File: src/rtl/mem_port_arbiter.sv
// Two-requester arbiter for a single-port memory: round-robin with bounded lock bursts.
// Define MEM_ARB_FIXED_PRIO_EN to give requester 0 fixed priority, with requester 1 starved at most MAX_HOLD cycles.
module mem_port_arbiter #(
    parameter int AWIDTH   = 5,
    parameter int DWIDTH   = 8,
    parameter int MAX_HOLD = 4
) (
    input  logic              clk,
    input  logic              rst,
    input  logic              req0,
    input  logic              req1,
    input  logic              we0,
    input  logic              we1,
    input  logic              lock0,
    input  logic              lock1,
    input  logic [AWIDTH-1:0] addr0,
    input  logic [AWIDTH-1:0] addr1,
    input  logic [DWIDTH-1:0] wdata0,
    input  logic [DWIDTH-1:0] wdata1,
    output logic              ack0,
    output logic              ack1,
    output logic [DWIDTH-1:0] rdata0,
    output logic [DWIDTH-1:0] rdata1,
    output logic              mem_rd,
    output logic              mem_wr,
    output logic [AWIDTH-1:0] mem_addr,
    output logic [DWIDTH-1:0] mem_wdata,
    input  logic [DWIDTH-1:0] mem_rdata,
    output logic [1:0]        owner
);
    localparam int HW = $clog2(MAX_HOLD) + 1;
    localparam logic [HW-1:0] HOLD_LAST = HW'(MAX_HOLD - 1);

    typedef enum logic [1:0] {IDLE = 2'b00, OWN0 = 2'b01, OWN1 = 2'b10} state_t;

    state_t          state, state_nxt;
    logic            rr, rr_nxt;
    logic [HW-1:0]   hold_cnt, hold_nxt;
    logic            cur, req_cur, lock_cur, req_oth, at_last, rotate, prefer1;

    always_comb begin
        cur      = (state == OWN1);
        req_cur  = cur ? req1 : req0;
        lock_cur = cur ? lock1 : lock0;
        req_oth  = cur ? req0 : req1;
        at_last  = (hold_cnt == HOLD_LAST);
`ifdef MEM_ARB_FIXED_PRIO_EN
        // requester 1 yields at once; requester 0 yields only at the hold limit or when it drops
        rotate   = cur ? req0 : (req1 && (at_last || !req0));
        prefer1  = 1'b0;
`else
        rotate   = req_oth && (!(lock_cur && req_cur) || at_last);
        prefer1  = rr;
`endif
    end

    always_comb begin
        state_nxt = state;
        rr_nxt    = rr;
        hold_nxt  = '0;
        case (state)
            IDLE: begin
                if (req0 && req1) state_nxt = prefer1 ? OWN1 : OWN0;
                else if (req0)    state_nxt = OWN0;
                else if (req1)    state_nxt = OWN1;
            end
            default: begin
                if (rotate) begin
                    state_nxt = cur ? OWN0 : OWN1;
                    rr_nxt    = !cur;
                end else if (req_cur) begin
                    hold_nxt  = at_last ? hold_cnt : hold_cnt + 1'b1;
                end else begin
                    state_nxt = IDLE;
                    rr_nxt    = !cur;
                end
            end
        endcase
    end

    always_comb begin
        ack0      = (state == OWN0) && req0;
        ack1      = (state == OWN1) && req1;
        owner     = state;
        mem_rd    = 1'b0;
        mem_wr    = 1'b0;
        mem_addr  = '0;
        mem_wdata = '0;
        if (ack0) begin
            mem_addr  = addr0;
            mem_wr    = we0;
            mem_rd    = !we0;
            mem_wdata = we0 ? wdata0 : '0;
        end else if (ack1) begin
            mem_addr  = addr1;
            mem_wr    = we1;
            mem_rd    = !we1;
            mem_wdata = we1 ? wdata1 : '0;
        end
    end

    always_ff @(posedge clk or negedge rst) begin
        if (!rst) begin
            state    <= IDLE;
            rr       <= 1'b0;
            hold_cnt <= '0;
            rdata0   <= '0;
            rdata1   <= '0;
        end else begin
            state    <= state_nxt;
            rr       <= rr_nxt;
            hold_cnt <= hold_nxt;
            if (ack0 && !we0) rdata0 <= mem_rdata;
            if (ack1 && !we1) rdata1 <= mem_rdata;
        end
    end
endmodule

File: config.mk
export PLATFORM = asap7
export DESIGN_NAME = mem_port_arbiter
export DESIGN_NICKNAME = d
export VERILOG_FILES = /design/src/rtl/mem_port_arbiter.sv
export SDC_FILE = /design/constraint.sdc
export NUM_CORES = 1
export LEC_CHECK = 0
export BUFFER_PORTS_ARGS = -buffer_cell BUFx3_ASAP7_75t_R
export CAP_MARGIN = 20
export CELL_PAD_IN_SITES_DETAIL_PLACEMENT = 1
export CELL_PAD_IN_SITES_GLOBAL_PLACEMENT = 2
export CORE_ASPECT_RATIO = 0.8
export CORE_MARGIN = 1
export CORE_UTILIZATION = 25
export CORNER = BC
export DETAILED_ROUTE_END_ITERATION = 12
export GPL_TIMING_DRIVEN = 0
export PLACE_DENSITY_LB_ADDON = 0.1
export SYNTH_ARGS = -nofsm -noshare
export SYNTH_HDL_FRONTEND = slang
export SYNTH_SLANG_ARGS = --single-unit
export TNS_END_PERCENT = 30
File: constraint.sdc
# times in ps, capacitances in fF
create_clock -name clk -period 160 [get_ports clk]
set_input_delay 8 -clock clk [delete_from_list [all_inputs] [get_ports clk]]
set_output_delay 8 -clock clk [all_outputs]
set_load 0.5 [all_outputs]
# Word-level counts from Yosys, hierarchy flattened
# Index checks and enable logic that the tools add are counted.
# word_totals
register_bits	22
inputBits	42
word_cells	56
# op_classes
addsub	1
n_eq_ne	7
n_mux	27
bitwise	1
n_reduce_logical	15
# ops
operator	n
two-way mux 8 bit	4
two-way mux 2 bit	8
two-way mux 3 bit	4
two-way mux 5 bit	2
two-way mux 1 bit	9
logical AND 1 bit	7
logical NOT 1 bit	4
!= test 4 x 2 -> 1 bit, second input constant	1
!= test 4 bit, second input constant	1
AND reduction 2 bit	2
adder 3 x 1 -> 3 bit, second input constant	1
== test 3 x 2 -> 1 bit, second input constant	1
!= test 3 x 1 -> 1 bit, second input constant	1
== test 2 x 1 -> 1 bit, second input constant	1
== test 2 bit, second input constant	1
logical NOT 2 bit	1
!= test 2 x 1 -> 1 bit, second input constant	1
logical OR 1 bit	1
NOT 1 bit	1

# Depth between registers and ports, before layout
# Gate-level depths: netlist of run 1.
# depth
ltp_word	8
depth_mapped	8
depth_no_buf	5

# Least setup slack after synthesis of run 1
# Ideal clock, no wire load.
# synth_timing
kind	reg-to-reg
from	register state[1], in the netlist owner[1]
to	register hold_cnt[1]
setup_ps	14.9
arrival_ps	165.3
setup_slack_ps	-20.2
path_stages_with_launch	7
n_path_buf	1
period_less_slack_ps	180.2
cell_sequence	DFFASRHQNx1 -> BUFx6f -> INVx8 -> AO33x2 -> OR4x2 -> NAND2x2 -> AND4x2
# synth_between
elab_chain_len	8
# synth_lines
element	line_no	rtl
start, declared	36	state_t state, state_nxt;
start signal, assigned	110	state <= state_nxt;
== test 2 bit	42	cur = (state == OWN1);
two-way mux 1 bit (on tied branches)	44, 43	
logical AND 1 bit	52	rotate = req_oth && (!(lock_cur && req_cur) || at_last);
logical NOT 1 bit	52	
logical OR 1 bit	52	
logical AND 1 bit	52	
two-way mux 3 bit	68	if (rotate) begin
two-way mux 3 bit	61	case (state)
end signal, assigned	112	hold_cnt <= hold_nxt;
end, declared	38	logic [HW-1:0] hold_cnt, hold_nxt;
# Several ways; a longest one is shown, not always the timed one.
# A chain may end at the register's enable or synchronous reset.

# Worst setup path in the final report of run 1
# layout_timing
from	register state[1], in the netlist owner[1]
to	output port mem_rd
# layout_between
elab_chain_len	4
# layout_lines
element	line_no	rtl
== test 2 bit	83	ack1 = (state == OWN1) && req1;
logical AND 1 bit	83	
two-way mux 1 bit	94	end else if (ack1) begin
two-way mux 1 bit (*)	89	if (ack0) begin
end, declared	24	output logic mem_rd,
# Every way passes the cells marked *; elsewhere a longest branch is shown, timed or not.

==> results.txt, run 1 <==
----------------------------------------------------
[Run status]
  Status ... complete, but fails checks
  Failing checks ... setup timing

[Clocking]
  Root buffer selected by CTS ... BUFx2_ASAP7_75t_R
  Sinks on the clock net ... 22
  Clock slew at reported path FFs ... between 20 and 30 ps
  CTS H-tree lvls ... 1
  Clock insertion delay at the later pin of the skew report ... approximately 36 ps
  Deepest clock path buffer count ... 2
  Clock buffers created by TritonCTS ... 3
  TritonCTS clock tree ... built

[Global routing]
  Global Route M3 Usage ... 13.0%
  M4 track demand over resource in global routing ... 2.23%
  Largest net degree at the start of global routing ... 23
  Vias in the first global route ... between 1500 and 2000
  Final global-route overflow total ... 0
  M2 Usage GRT ... about 15%
  GRT Max-Usage Layer ... M2
  Global-route wire length before repair ... ~940 um
  Total global routing track utilization ... 6.52%

[Finish]
  Share of post-route cells with drive strength above 1 ... between 50% and 60%
  Synthesis-to-layout area growth ... 65.6%
  Filler cells ... between 400 and 500
  Combined area of the multi-input logic cells ... roughly 8.3 sq um
  Register area ... roughly 8.3 sq um
  Post-Route Utilization ... a little over two fifths
  Total number of nets in the final design ... between 300 and 400
  Number of antenna repair diodes ... 0
  Layout Cell Area excl Fill ... slightly above 30 sq um

[Die]
  Floorplan core area ... between 70 and 80 sq um
  # rows ... 28
  Die Outline Area ... about 110 sq um
  Horiz. Die Dim ... about 12 um
  Count of pins on the block boundary ... 77
  DIE HEIGHT ... slightly below 10 um
  Initial standard-cell utilization of the core ... between 20% and 30%

[Synth]
  Number of distinct library cells after synthesis ... 27
  Register bit count reported by yosys ... 22
  Share of flip-flops with an asynchronous set or reset after synthesis ... 100%
  Cell taking the most area after synthesis ... DFFASRHQNx1_ASAP7_75t_R
  Synthesis Warnings ... 1
  Synth top area cells ... DFFASRHQNx1_ASAP7_75t_R 45%, AO21x1_ASAP7_75t_R 9.5%, AO32x1_ASAP7_75t_R 8.2%
  Area share of the largest cell type after synthesis ... 45.3%
  Post-synthesis cell count ... 134
  Cell area after technology mapping ... about 18 sq um
  Proportion of synthesized chip area in sequential cells ... 45.3%
  Average footprint of a synthesized cell ... between 0.1 and 0.15 sq um
  Most instantiated flip-flop cell in the synthesis netlist ... DFFASRHQNx1_ASAP7_75t_R

[Worst setup path]
  Startpoint class of the critical path ... register
  Kind of critical path ... reg2out
  Maximum fanout count along the critical path ... 6
  Crit end category ... output pin
  Required @ worst endpoint ... 152 ps
  Arrival time of the worst setup path ... between 150 and 200 ps

[Routing]
  Residual antenna-violating net count after detailed routing ... 0
  Final Routed Wirelength ... a little under 600 um
  WL/cell ... 1.82 um
  DRC violation count after routing ... 0
  Number of DRC violations after detailed-routing iteration 0 ... 30
  Number of vias in the routed layout ... about 1900
  DRT Pass-1 Iters ... 2
  Detail-routed via count per cell ... 5.86

[Timing]
  Final number of max-transition violations ... 0
  Aggregate negative setup slack ... -943 ps
  Crit path setup slack, layout ... -39.2 ps
  Max Fclk ... between 5 and 6 GHz
  Final setup fails ... 39
  Crit path time final ... about 200 ps
  RSZ-0062 raised after global routing ... yes
  Final period utilization ... 124%
  Transition time at the pin with the least slew margin ... 75.4 ps
  Endpoints failing hold ... 0
  Max transition margin ... roughly three quarters
  Worst clock skew on the final layout ... ~2.9 ps

[Placement]
  Placement Cell Area ... roughly 28 sq um
  Number of input and output port buffers inserted ... 75
  Total half-perimeter wirelength after legalization and detailed placement ... around 440 um
  Routability cong. ... roughly 0.52

[Power]
  PwrDens ... about 40000 mW/mm^2
  Total Power ... 1.22 mW
  Leakage power figure ... about 17 nW
  VDD IR-drop max ... 0.00679 V

[Run]
  Number of max-cap violations ... 0

[Worst hold path]
  Class of the worst hold path ... in2reg

----------------------------------------------------
-- stage by stage --
stage | hold slack, ps | setup WS [ps] | cells
after global routing | 3.68 | -45.2 | 319
after floorplan | -8.90 | -20.2 | 155
after global placement | 12.8 | -27.4 | 286
after detailed placement | 12.6 | -28.5 | 286
after CTS | 0.683 | -39.1 | 317
final | 5.91 | -39.2 | 319
-- flip-flops by register name (all words and copies together), names as in the netlist --
signal    flops
hold_cnt      3
rdata1        8
owner         2
prefer1       1
rdata0        8
-- kinds of logic after synthesis --
logic type | share of synthesized area [%]
AO/OA/AOI/OAI | 29.4
buffers and inverters | 10.9
flip-flops | 45.3
other | 0.237
AND/OR/NAND/NOR | 14.2
-- cell type report --
cell class	count	area share [%]
clock buffer	3	0.717
tie	22	3.15
buffer	7	3.11
inverter	25	4.06
timing repair buffer	104	29.0
multi-input combinational	79	27.1
clock inverter	1	0.239
sequential	22	27.3
tap	56	5.35
-- synth_stat cells, drive strengths merged, types with 2 or more instances --
master / number
OA21: 11
AO21: 20
NOR2: 8
BUF: 7
OR2: 2
OR4: 2
INV: 25
AND3: 5
DFFASRHQN: 22
NAND2: 5
AO22: 2
AOI21: 2
AND2: 3
AO32: 13
-- placed cells by master (no fill, tap or decap), types with 7 or more instances in the layout --
cell	netlist	final
AO21x1_ASAP7_75t_R	20	20
AO32x1_ASAP7_75t_R	13	13
BUFx2_ASAP7_75t_R	3	26
BUFx3_ASAP7_75t_R	0	81
BUFx6f_ASAP7_75t_R	3	7
DFFASRHQNx1_ASAP7_75t_R	22	22
INVx1_ASAP7_75t_R	23	23
NOR2x1_ASAP7_75t_R	8	8
OA21x2_ASAP7_75t_R	11	11
TIEHIx1_ASAP7_75t_R	1	22
-- final timing paths --
| path | depth (start not counted) | startpoint | slack [ps] | end |
|---|---|---|---|---|
| max | 7 | owner[1] | -39 | mem_rd |
| max reg2reg | 6 | owner[0] | -36 | hold_cnt[1] |
| min reg2reg | 1 | prefer1 | 42 | prefer1 |
| min | 4 | mem_rdata[0] | 6 | rdata0[0] |
| min in group asynchronous | 4 | rst | 9 | rdata1[2] |
| max in group asynchronous | 4 | rst | 131 | hold_cnt[0] |
-- repair_timing --
item,in CTS,in global routing
hold buffers,21,1
pin swaps,20,4
hold endpoints to repair,39,1
endpoints found under the setup margin,39,39
gates resized for setup,11,0
cloned,0,0
setup buffers,6,1
-- per-layer routing --
metal,wire [um],vias to the layer above
M6,0,0
M3,267,116
M7,0,-
M2,230,1011
M1,-,701
M4,52,42
M5,29,0
-- power breakdown --
group,internal [mW],leakage [nW],switching [mW]
combinational,0.446,14.1,0.283
clock,0.0293,0.179,0.0678
sequential,0.340,2.57,0.0550
-- worst max-delay path, stage by stage (launching register included) --
cell and delay, ps:
DFFASRHQNx1_ASAP7_75t_R 47, BUFx6f_ASAP7_75t_R 19, AND3x1_ASAP7_75t_R 16, BUFx6f_ASAP7_75t_R 14, AND2x4_ASAP7_75t_R 15, BUFx6f_ASAP7_75t_R 12, AO21x1_ASAP7_75t_R 15, BUFx3_ASAP7_75t_R 13
Note: power is estimated with default switching activity, not from simulation.
==> run 2: changes to the inputs <==
--- a/constraint.sdc
+++ b/constraint.sdc
@@ -4,2 +4,2 @@
 set_output_delay 8 -clock clk [all_outputs]
-set_load 0.5 [all_outputs]
+set_load 5 [all_outputs]
==> run 2 against run 1 <==
Effect of this change: the run still ends with setup timing unresolved; die area did not move; setup slack gained 0.57 ps; largest power group unchanged; critical path depth increased by 1; critical endpoint unchanged; via count down 2.6%; global-route usage down 0.34 points; highest routed layer unchanged; combinational power up 30%; non-clock buffer count up 3; core utilization is 0.75 points higher; largest cell class unchanged; register-to-register slack gained 2 ps; hold slack got worse by 5.8 ps.
==> results.txt, run 2 (synthesis gave the netlist of run 1 again) <==
----------------------------------------------------
[Routing]
  Detail-routed via count per cell ... 5.64 (was 5.86)
  Total M3 wirelength after detailed routing ... 244 um (was 267 um)
  Residual antenna-violating net count after detailed routing ... 0 (unchanged)
  Final Routed Wirelength ... 562 um (was 579 um)
  Number of DRC violations after detailed-routing iteration 0 ... 35 (was 30)
  DRC violation count after routing ... 0 (unchanged)
  WL/cell ... 1.74 um (was 1.82 um)
  DRT Pass-1 Iters ... 2 (unchanged)
  Number of vias in the routed layout ... 1822 (was 1870)
  M2 wire length ... 231 um (was 230 um)
  DR WL M4 ... 58 um (was 52 um)

[Finish]
  Register area ... 8.34 sq um (unchanged)
  Top library cells by usage in the layout, fill and taps aside ... 83 x BUFx3_ASAP7_75t_R, 24 x BUFx2_ASAP7_75t_R, 23 x INVx1_ASAP7_75t_R (was 81 x BUFx3_ASAP7_75t_R, 26 x BUFx2_ASAP7_75t_R, 23 x INVx1_ASAP7_75t_R)
  Filler cells ... 494 (was 489)
  Number of antenna repair diodes ... 0 (unchanged)
  Share of post-route cells with drive strength above 1 ... 54.3% (was 53.2%)
  Synthesis-to-layout area growth ... 68.5% (was 65.6%)
  Leading registers by flop count ... rdata0: 8 flops, rdata1: 8 flops, hold_cnt: 3 flops (unchanged)
  Total number of nets in the final design ... 310 (was 306)
  Layout Cell Area excl Fill ... 31.1 sq um (was 30.5 sq um)
  Most common cell after layout, fill and taps aside ... BUFx3_ASAP7_75t_R (unchanged)
  Combined area of the multi-input logic cells ... 8.37 sq um (was 8.27 sq um)

[Timing]
  Max transition margin ... 75.5% (was 76.5%)
  Crit path time final ... 199 ps (about the same)
  Final period utilization ... 124% (about the same)
  Crit path setup slack, layout ... -38.6 ps (was -39.2 ps)
  RSZ-0062 raised after global routing ... yes (unchanged)
  Max Fclk ... 5.03 GHz (was 5.02 GHz)
  Aggregate negative setup slack ... -1122 ps (was -943 ps)
  Worst clock skew on the final layout ... 3.68 ps (was 2.86 ps)
  Final number of max-transition violations ... 0 (unchanged)
  Transition time at the pin with the least slew margin ... 78.3 ps (was 75.4 ps)
  Final setup fails ... 39 (unchanged)
  Hold slack ... 0.0882 ps (was 5.91 ps)
  Endpoints failing hold ... 0 (unchanged)

[Worst setup path]
  Arrival time of the worst setup path ... 191 ps (about the same)
  Startpoint class of the critical path ... register (unchanged)
  Crit end category ... output pin (unchanged)
  Kind of critical path ... reg2out (unchanged)
  Required @ worst endpoint ... 152 ps (about the same)
  Maximum fanout count along the critical path ... 4 (was 6)

[Clocking]
  Clock buffers created by TritonCTS ... 3 (unchanged)
  Sinks on the clock net ... 22 (unchanged)
  Clock insertion delay at the later pin of the skew report ... 36 ps (about the same)
  Clock slew at reported path FFs ... 29 ps (about the same)
  Post-CTS Hold Fix Bufs ... 20 (was 21)
  TritonCTS clock tree ... built (unchanged)
  Deepest clock path buffer count ... 2 (unchanged)
  CTS H-tree lvls ... 1 (unchanged)
  Root buffer selected by CTS ... BUFx2_ASAP7_75t_R (unchanged)

[Placement]
  Routability cong. ... 0.510 (was 0.523)
  Total half-perimeter wirelength after legalization and detailed placement ... 426 um (was 440 um)
  Placement Cell Area ... 27.6 sq um (was 27.5 sq um)
  Number of input and output port buffers inserted ... 75 (unchanged)

[Run status]
  Failing checks ... setup timing (unchanged)
  Status ... complete, but fails checks (unchanged)

[Global routing]
  Final global-route overflow total ... 0 (unchanged)
  Global-route wire length before repair ... 884 um (was 937 um)
  Vias in the first global route ... 1815 (was 1882)
  Total global routing track utilization ... 6.19% (was 6.52%)
  Largest net degree at the start of global routing ... 23 (unchanged)

[Power]
  Leakage power figure ... 17.4 nW (was 16.8 nW)
  VDD IR-drop max ... 0.00903 V (was 0.00679 V)
  Total Power ... 1.44 mW (was 1.22 mW)
  PwrDens ... 46300 mW/mm^2 (was 40000 mW/mm^2)

[Die]
  Count of pins on the block boundary ... 77 (unchanged)
  DIE HEIGHT ... 9.68 um (unchanged)
  # rows ... 28 (unchanged)
  Initial standard-cell utilization of the core ... 25.5% (unchanged)
  Floorplan core area ... 72.3 sq um (unchanged)
  Die Outline Area ... 112 sq um (unchanged)
  Horiz. Die Dim ... 11.6 um (unchanged)

[Run]
  Number of max-cap violations ... 0 (unchanged)

[Worst hold path]
  Class of the worst hold path ... in2reg (unchanged)

----------------------------------------------------
-- run 2: cell count changes in the layout (fill, tap and decap cells not counted) --
cell / delta
BUFx4f_ASAP7_75t_R: +1
AND2x2_ASAP7_75t_R: +1
BUFx2_ASAP7_75t_R: -2
AO21x2_ASAP7_75t_R: +1
AO21x1_ASAP7_75t_R: -1
BUFx3_ASAP7_75t_R: +2
BUFx6f_ASAP7_75t_R: +2
-- run 2: cell type report --
cell class,instances,share of cell area [%]
tie,22,3.10
inverter,25,3.99
timing repair buffer,107,29.9
tap,56,5.26
sequential,22,26.9
clock inverter,1,0.235
buffer,7,3.05
clock buffer,3,0.704
multi-input combinational,80,26.9
-- run 2: metrics by stage --
step,setup WS [ps],util (%),std cells
final,-38.6,43.0,323
after global routing,-45.4,43.0,323
after CTS,-40.2,42.9,322
after detailed placement,-26.4,38.2,286
after global placement,-27.4,38.2,286
after floorplan,-22.7,-,155
-- run 2: what timing repair did --
item / in CTS / in global routing
hold endpoints to repair: 39 / 1
setup endpoints to repair: 39 / 39
cloned: 2 / 0
gates resized for setup: 16 / 0
setup buffers: 10 / 1
pin swaps: 14 / 2
-- run 2: critical path, stage by stage (launching register included) --
cell and delay [ps]:
DFFASRHQNx1_ASAP7_75t_R 46, BUFx6f_ASAP7_75t_R 17, INVx4_ASAP7_75t_R 5, AND3x1_ASAP7_75t_R 19
BUFx6f_ASAP7_75t_R 14, AND2x4_ASAP7_75t_R 15, BUFx6f_ASAP7_75t_R 12, AO21x2_ASAP7_75t_R 12
BUFx6f_ASAP7_75t_R 14
-- run 2: metal layers --
layer	vias up	GRT usage, %	part of all wire, %
M6	0	0	0
M1	710	-	-
M7	-	0	0
M4	36	2.16	10
M2	946	14.0	41
M3	130	12.2	43
M5	0	1.67	4.8
-- run 2: path summary, 6_finish.rpt --
| kind | cells after the start | from | slack [ps] | end |
|---|---|---|---|---|
| worst max-delay path | 8 | owner[0] | -39 | mem_rd |
| worst min-delay path | 3 | req0 | 0.09 | owner[1] |
| worst max register to register | 6 | owner[0] | -34 | hold_cnt[1] |
| worst min register to register | 1 | prefer1 | 42 | prefer1 |
| max in group asynchronous | 4 | rst | 128 | owner[1] |
| min in group asynchronous | 4 | rst | 8 | rdata1[7] |
-- run 2: power breakdown --
group / leakage (nW) / switching (mW) / internal [mW]
Clock: 0.179 / 0.0655 / 0.0292
Combinational: 14.6 / 0.474 / 0.474
Sequential: 2.57 / 0.0552 / 0.340
==> run 3: changes to the inputs <==
BUFFER_PORTS_ARGS = unset   (was -buffer_cell BUFx3_ASAP7_75t_R)
CORE_UTILIZATION = 33   (was 25)
DONT_BUFFER_PORTS = 1   (was unset)
==> run 3 against run 2 <==
Effect of this change: the flow still finishes with violations (setup timing); clock power shrank 10%; largest power group unchanged; largest cell class is now multi-input combinational cells; sequential cell count is the same; sequential share of layout area grew 6.5 points; die area shrank 20%; clock skew shrank 1.1 ps; power shrank 15%; routed wire length shrank 12%; global-route usage grew 0.36 points; cell count shrank 24%; combinational power shrank 21%; critical path type unchanged; hold slack gained 0.80 ps; core utilization grew 3.5 points.
==> results.txt, run 3 (synthesis gave the netlist of run 1 again) <==
----------------------------------------------------
[Run status]
  Status ... complete, but fails checks (unchanged)
  Failing checks ... setup timing (unchanged)

[Routing]
  WL/cell ... 2.00 um (was 1.74 um)
  Number of vias in the routed layout ... 1569 (was 1822)
  Number of DRC violations after detailed-routing iteration 0 ... 22 (was 35)
  DRC violation count after routing ... 0 (unchanged)
  Residual antenna-violating net count after detailed routing ... 0 (unchanged)
  Final Routed Wirelength ... 493 um (was 562 um)
  Detail-routed via count per cell ... 6.35 (was 5.64)
  DRT Pass-1 Iters ... 2 (unchanged)

[Power]
  Leakage power figure ... 12.7 nW (was 17.4 nW)
  Flop pwr share ... 32.3% (was 27.5%)
  Combinational group share of total power ... 60.8% (was 65.9%)
  Cell Int Power ... 677 uW (was 843 uW)
  PwrDens ... 49000 mW/mm^2 (was 46300 mW/mm^2)
  VDD IR-drop max ... 0.00740 V (was 0.00903 V)
  Share of total power in the clock network ... 6.9% (was 6.6%)
  Switching Share ... 44.8% (was 41.3%)
  Switching Power ... 549 uW (was 594 uW)

[Global routing]
  M2 Usage GRT ... 13.9% (was 14.0%)
  M4 track demand over resource in global routing ... 3.32% (was 2.16%)
  Total global routing track utilization ... 6.55% (was 6.19%)
  Global-route wire length before repair ... 758 um (was 884 um)
  Global Route M3 Usage ... 12.4% (was 12.2%)
  Final global-route overflow total ... 0 (unchanged)
  Largest net degree at the start of global routing ... 23 (unchanged)
  Vias in the first global route ... 1549 (was 1815)
  GRT Max-Usage Layer ... M2 (unchanged)

[Worst hold path]
  Class of the worst hold path ... in2reg (unchanged)
  Instance count along the most critical hold path ... 3 (unchanged)
  End point of the worst hold path ... owner[1] (unchanged)
  Hold Crit Start ... req0 (unchanged)

[Placement]
  Routability cong. ... 0.512 (was 0.510)
  Total half-perimeter wirelength after legalization and detailed placement ... 362 um (was 426 um)
  Placement Cell Area ... 20.8 sq um (was 27.6 sq um)
  Count of placed standard cells including taps ... 203 (was 286)
  Number of input and output port buffers inserted ... 0 (was 75)
  Post-Place Setup Slack ... -30.7 ps (was -26.4 ps)

[Worst setup path]
  Count of buffer and inverter cells on the critical path ... 3 (was 5)
  CP max stage cell ... DFFASRHQNx1_ASAP7_75t_R (unchanged)
  Worst path top cell family by delay ... flip-flops (was buffers and inverters)
  R2R Setup Slk ... -36 ps (was -34 ps)
  Startpoint class of the critical path ... register (unchanged)
  Startpoint of the lowest-slack register-to-register path ... owner[0] (unchanged)
  Kind of critical path ... reg2out (unchanged)
  Critical Path Most Common Cell ... BUFx6f_ASAP7_75t_R (unchanged)
  Critical path, cell by cell ... BUFx6f -> AND3x4 -> BUFx12f -> AND2x4 -> BUFx6f -> AO21x2 (was BUFx6f -> INVx4 -> AND3x1 -> BUFx6f -> AND2x4 -> BUFx6f -> AO21x2 -> BUFx6f)
  Startpoint of the most critical setup path ... owner[1] (was owner[0])
  Crit end category ... output pin (unchanged)
  Reg2reg path depth ... 6 (unchanged)
  Largest stage delay, worst path ... 46 ps (about the same)
  Capture instance of the worst register-to-register path ... hold_cnt[1] (unchanged)
  Arrival time of the worst setup path ... 190 ps (was 191 ps)
  Required @ worst endpoint ... 152 ps (about the same)
  Maximum fanout count along the critical path ... 6 (was 4)

[Die]
  Die Outline Area ... 89.9 sq um (was 112 sq um)
  Horiz. Die Dim ... 10.4 um (was 11.6 um)
  Initial standard-cell utilization of the core ... 34.2% (was 25.5%)
  # rows ... 24 (was 28)
  Count of pins on the block boundary ... 77 (unchanged)
  Floorplan core area ... 53.9 sq um (was 72.3 sq um)
  DIE HEIGHT ... 8.68 um (was 9.68 um)

[Clocking]
  Clock buffers created by TritonCTS ... 3 (unchanged)
  Clock slew at reported path FFs ... 25 ps (was 29 ps)
  CTS H-tree lvls ... 1 (unchanged)
  TritonCTS clock tree ... built (unchanged)
  Root buffer selected by CTS ... BUFx2_ASAP7_75t_R (unchanged)
  Clock insertion delay at the later pin of the skew report ... 35 ps (was 36 ps)
  Sinks on the clock net ... 22 (unchanged)
  Deepest clock path buffer count ... 2 (unchanged)

[Timing]
  Worst clock skew on the final layout ... 2.62 ps (was 3.68 ps)
  Transition time at the pin with the least slew margin ... 70.4 ps (was 78.3 ps)
  RSZ-0062 raised after global routing ... yes (unchanged)
  Final period utilization ... 124% (about the same)
  Final number of max-transition violations ... 0 (unchanged)
  Final setup fails ... 38 (was 39)
  Crit path setup slack, layout ... -38.2 ps (was -38.6 ps)
  Max transition margin ... 78.0% (was 75.5%)
  Max Fclk ... 5.05 GHz (was 5.03 GHz)
  Crit path time final ... 198 ps (was 199 ps)
  Endpoints failing hold ... 0 (unchanged)

[Finish]
  Number of antenna repair diodes ... 0 (unchanged)
  Top library cells by usage in the layout, fill and taps aside ... 37 x BUFx2_ASAP7_75t_R, 23 x INVx1_ASAP7_75t_R, 22 x DFFASRHQNx1_ASAP7_75t_R, 22 x TIEHIx1_ASAP7_75t_R, 18 x AO21x1_ASAP7_75t_R (was 83 x BUFx3_ASAP7_75t_R, 24 x BUFx2_ASAP7_75t_R, 23 x INVx1_ASAP7_75t_R)
  Total number of nets in the final design ... 243 (was 310)
  Layout Cell Area excl Fill ... 25.0 sq um (was 31.1 sq um)
  Share of post-route cells with drive strength above 1 ... 45.7% (was 54.3%)
  Leading registers by flop count ... rdata0: 8 flops, rdata1: 8 flops, hold_cnt: 3 flops (unchanged)
  Post-route insts no fill ... 247 (was 323)
  Synthesis-to-layout area growth ... 35.8% (was 68.5%)
  Most common cell after layout, fill and taps aside ... BUFx2_ASAP7_75t_R (was BUFx3_ASAP7_75t_R)

[Run]
  Number of max-cap violations ... 0 (unchanged)

----------------------------------------------------
==> run 3: power groups by stage <==
stage	combinational, mW	clock (mW)	sequential (mW)
2_1_floorplan	0.609	0	0.397
3_3_place_gp	0.648	0	0.402
3_5_place_dp	0.654	0	0.403
4_1_cts	0.718	0.0872	0.396
5_1_grt	0.771	0.0924	0.400
6_report	0.745	0.0850	0.395
==> run 3: worst max path at each step <==
stage | to | slack [ps] | cells past startpoint
2_1_floorplan | hold_cnt[1] | -23 | 6
3_3_place_gp | hold_cnt[1] | -29 | 6
3_5_place_dp | hold_cnt[1] | -31 | 6
4_1_cts | mem_wdata[6] | -40 | 6
5_1_grt | mem_rd | -44 | 7
6_report | mem_rd | -38 | 6
==> run 3: routing by layer <==
metal / vias to the layer above / routed length [um]
M1: 575 / -
M2: 826 / 181
M3: 129 / 224
M4: 39 / 57
M5: 0 / 29
M6: 0 / 0
M7: - / 0
==> run 3: area by class of cell <==
type | instances | area (sq um)
Clock buffer | 3 | 0.219
Sequential cell | 22 | 8.34
Buffer | 7 | 1.06
Fill cell | 368 | 28.9
Inverter | 25 | 1.27
Tie cell | 22 | 0.962
Tap cell | 48 | 1.40
Multi-Input combinational cell | 80 | 8.63
Timing Repair Buffer | 40 | 3.13
==> run 3: repair_timing <==
item                                   CTS  global route
setup endpoints to repair               38            38
setup buffers                            6             1
gates resized for setup                 16            14
cloned                                   0             2
pin swaps                               16            18
endpoints found under the hold margin   43             0
hold buffers                            32             0
==> run 3: metrics by stage <==
stage               total power [mW]  hold WS [ps]  util (%)  setup TNS (ps)
floorplan                       1.01         -8.90         -            -225
global placement                1.05         -8.44      38.6            -555
detailed placement              1.06         -8.48      38.6            -604
CTS                             1.20         0.658      44.9           -1035
global route                    1.26         0.173      46.4           -1134
finish                          1.23         0.888      46.4            -966
==> run 3: worst min-delay path: stages <==
cell and delay [ps]:
BUFx2_ASAP7_75t_R 13, AO22x1_ASAP7_75t_R 14, AO22x1_ASAP7_75t_R 14
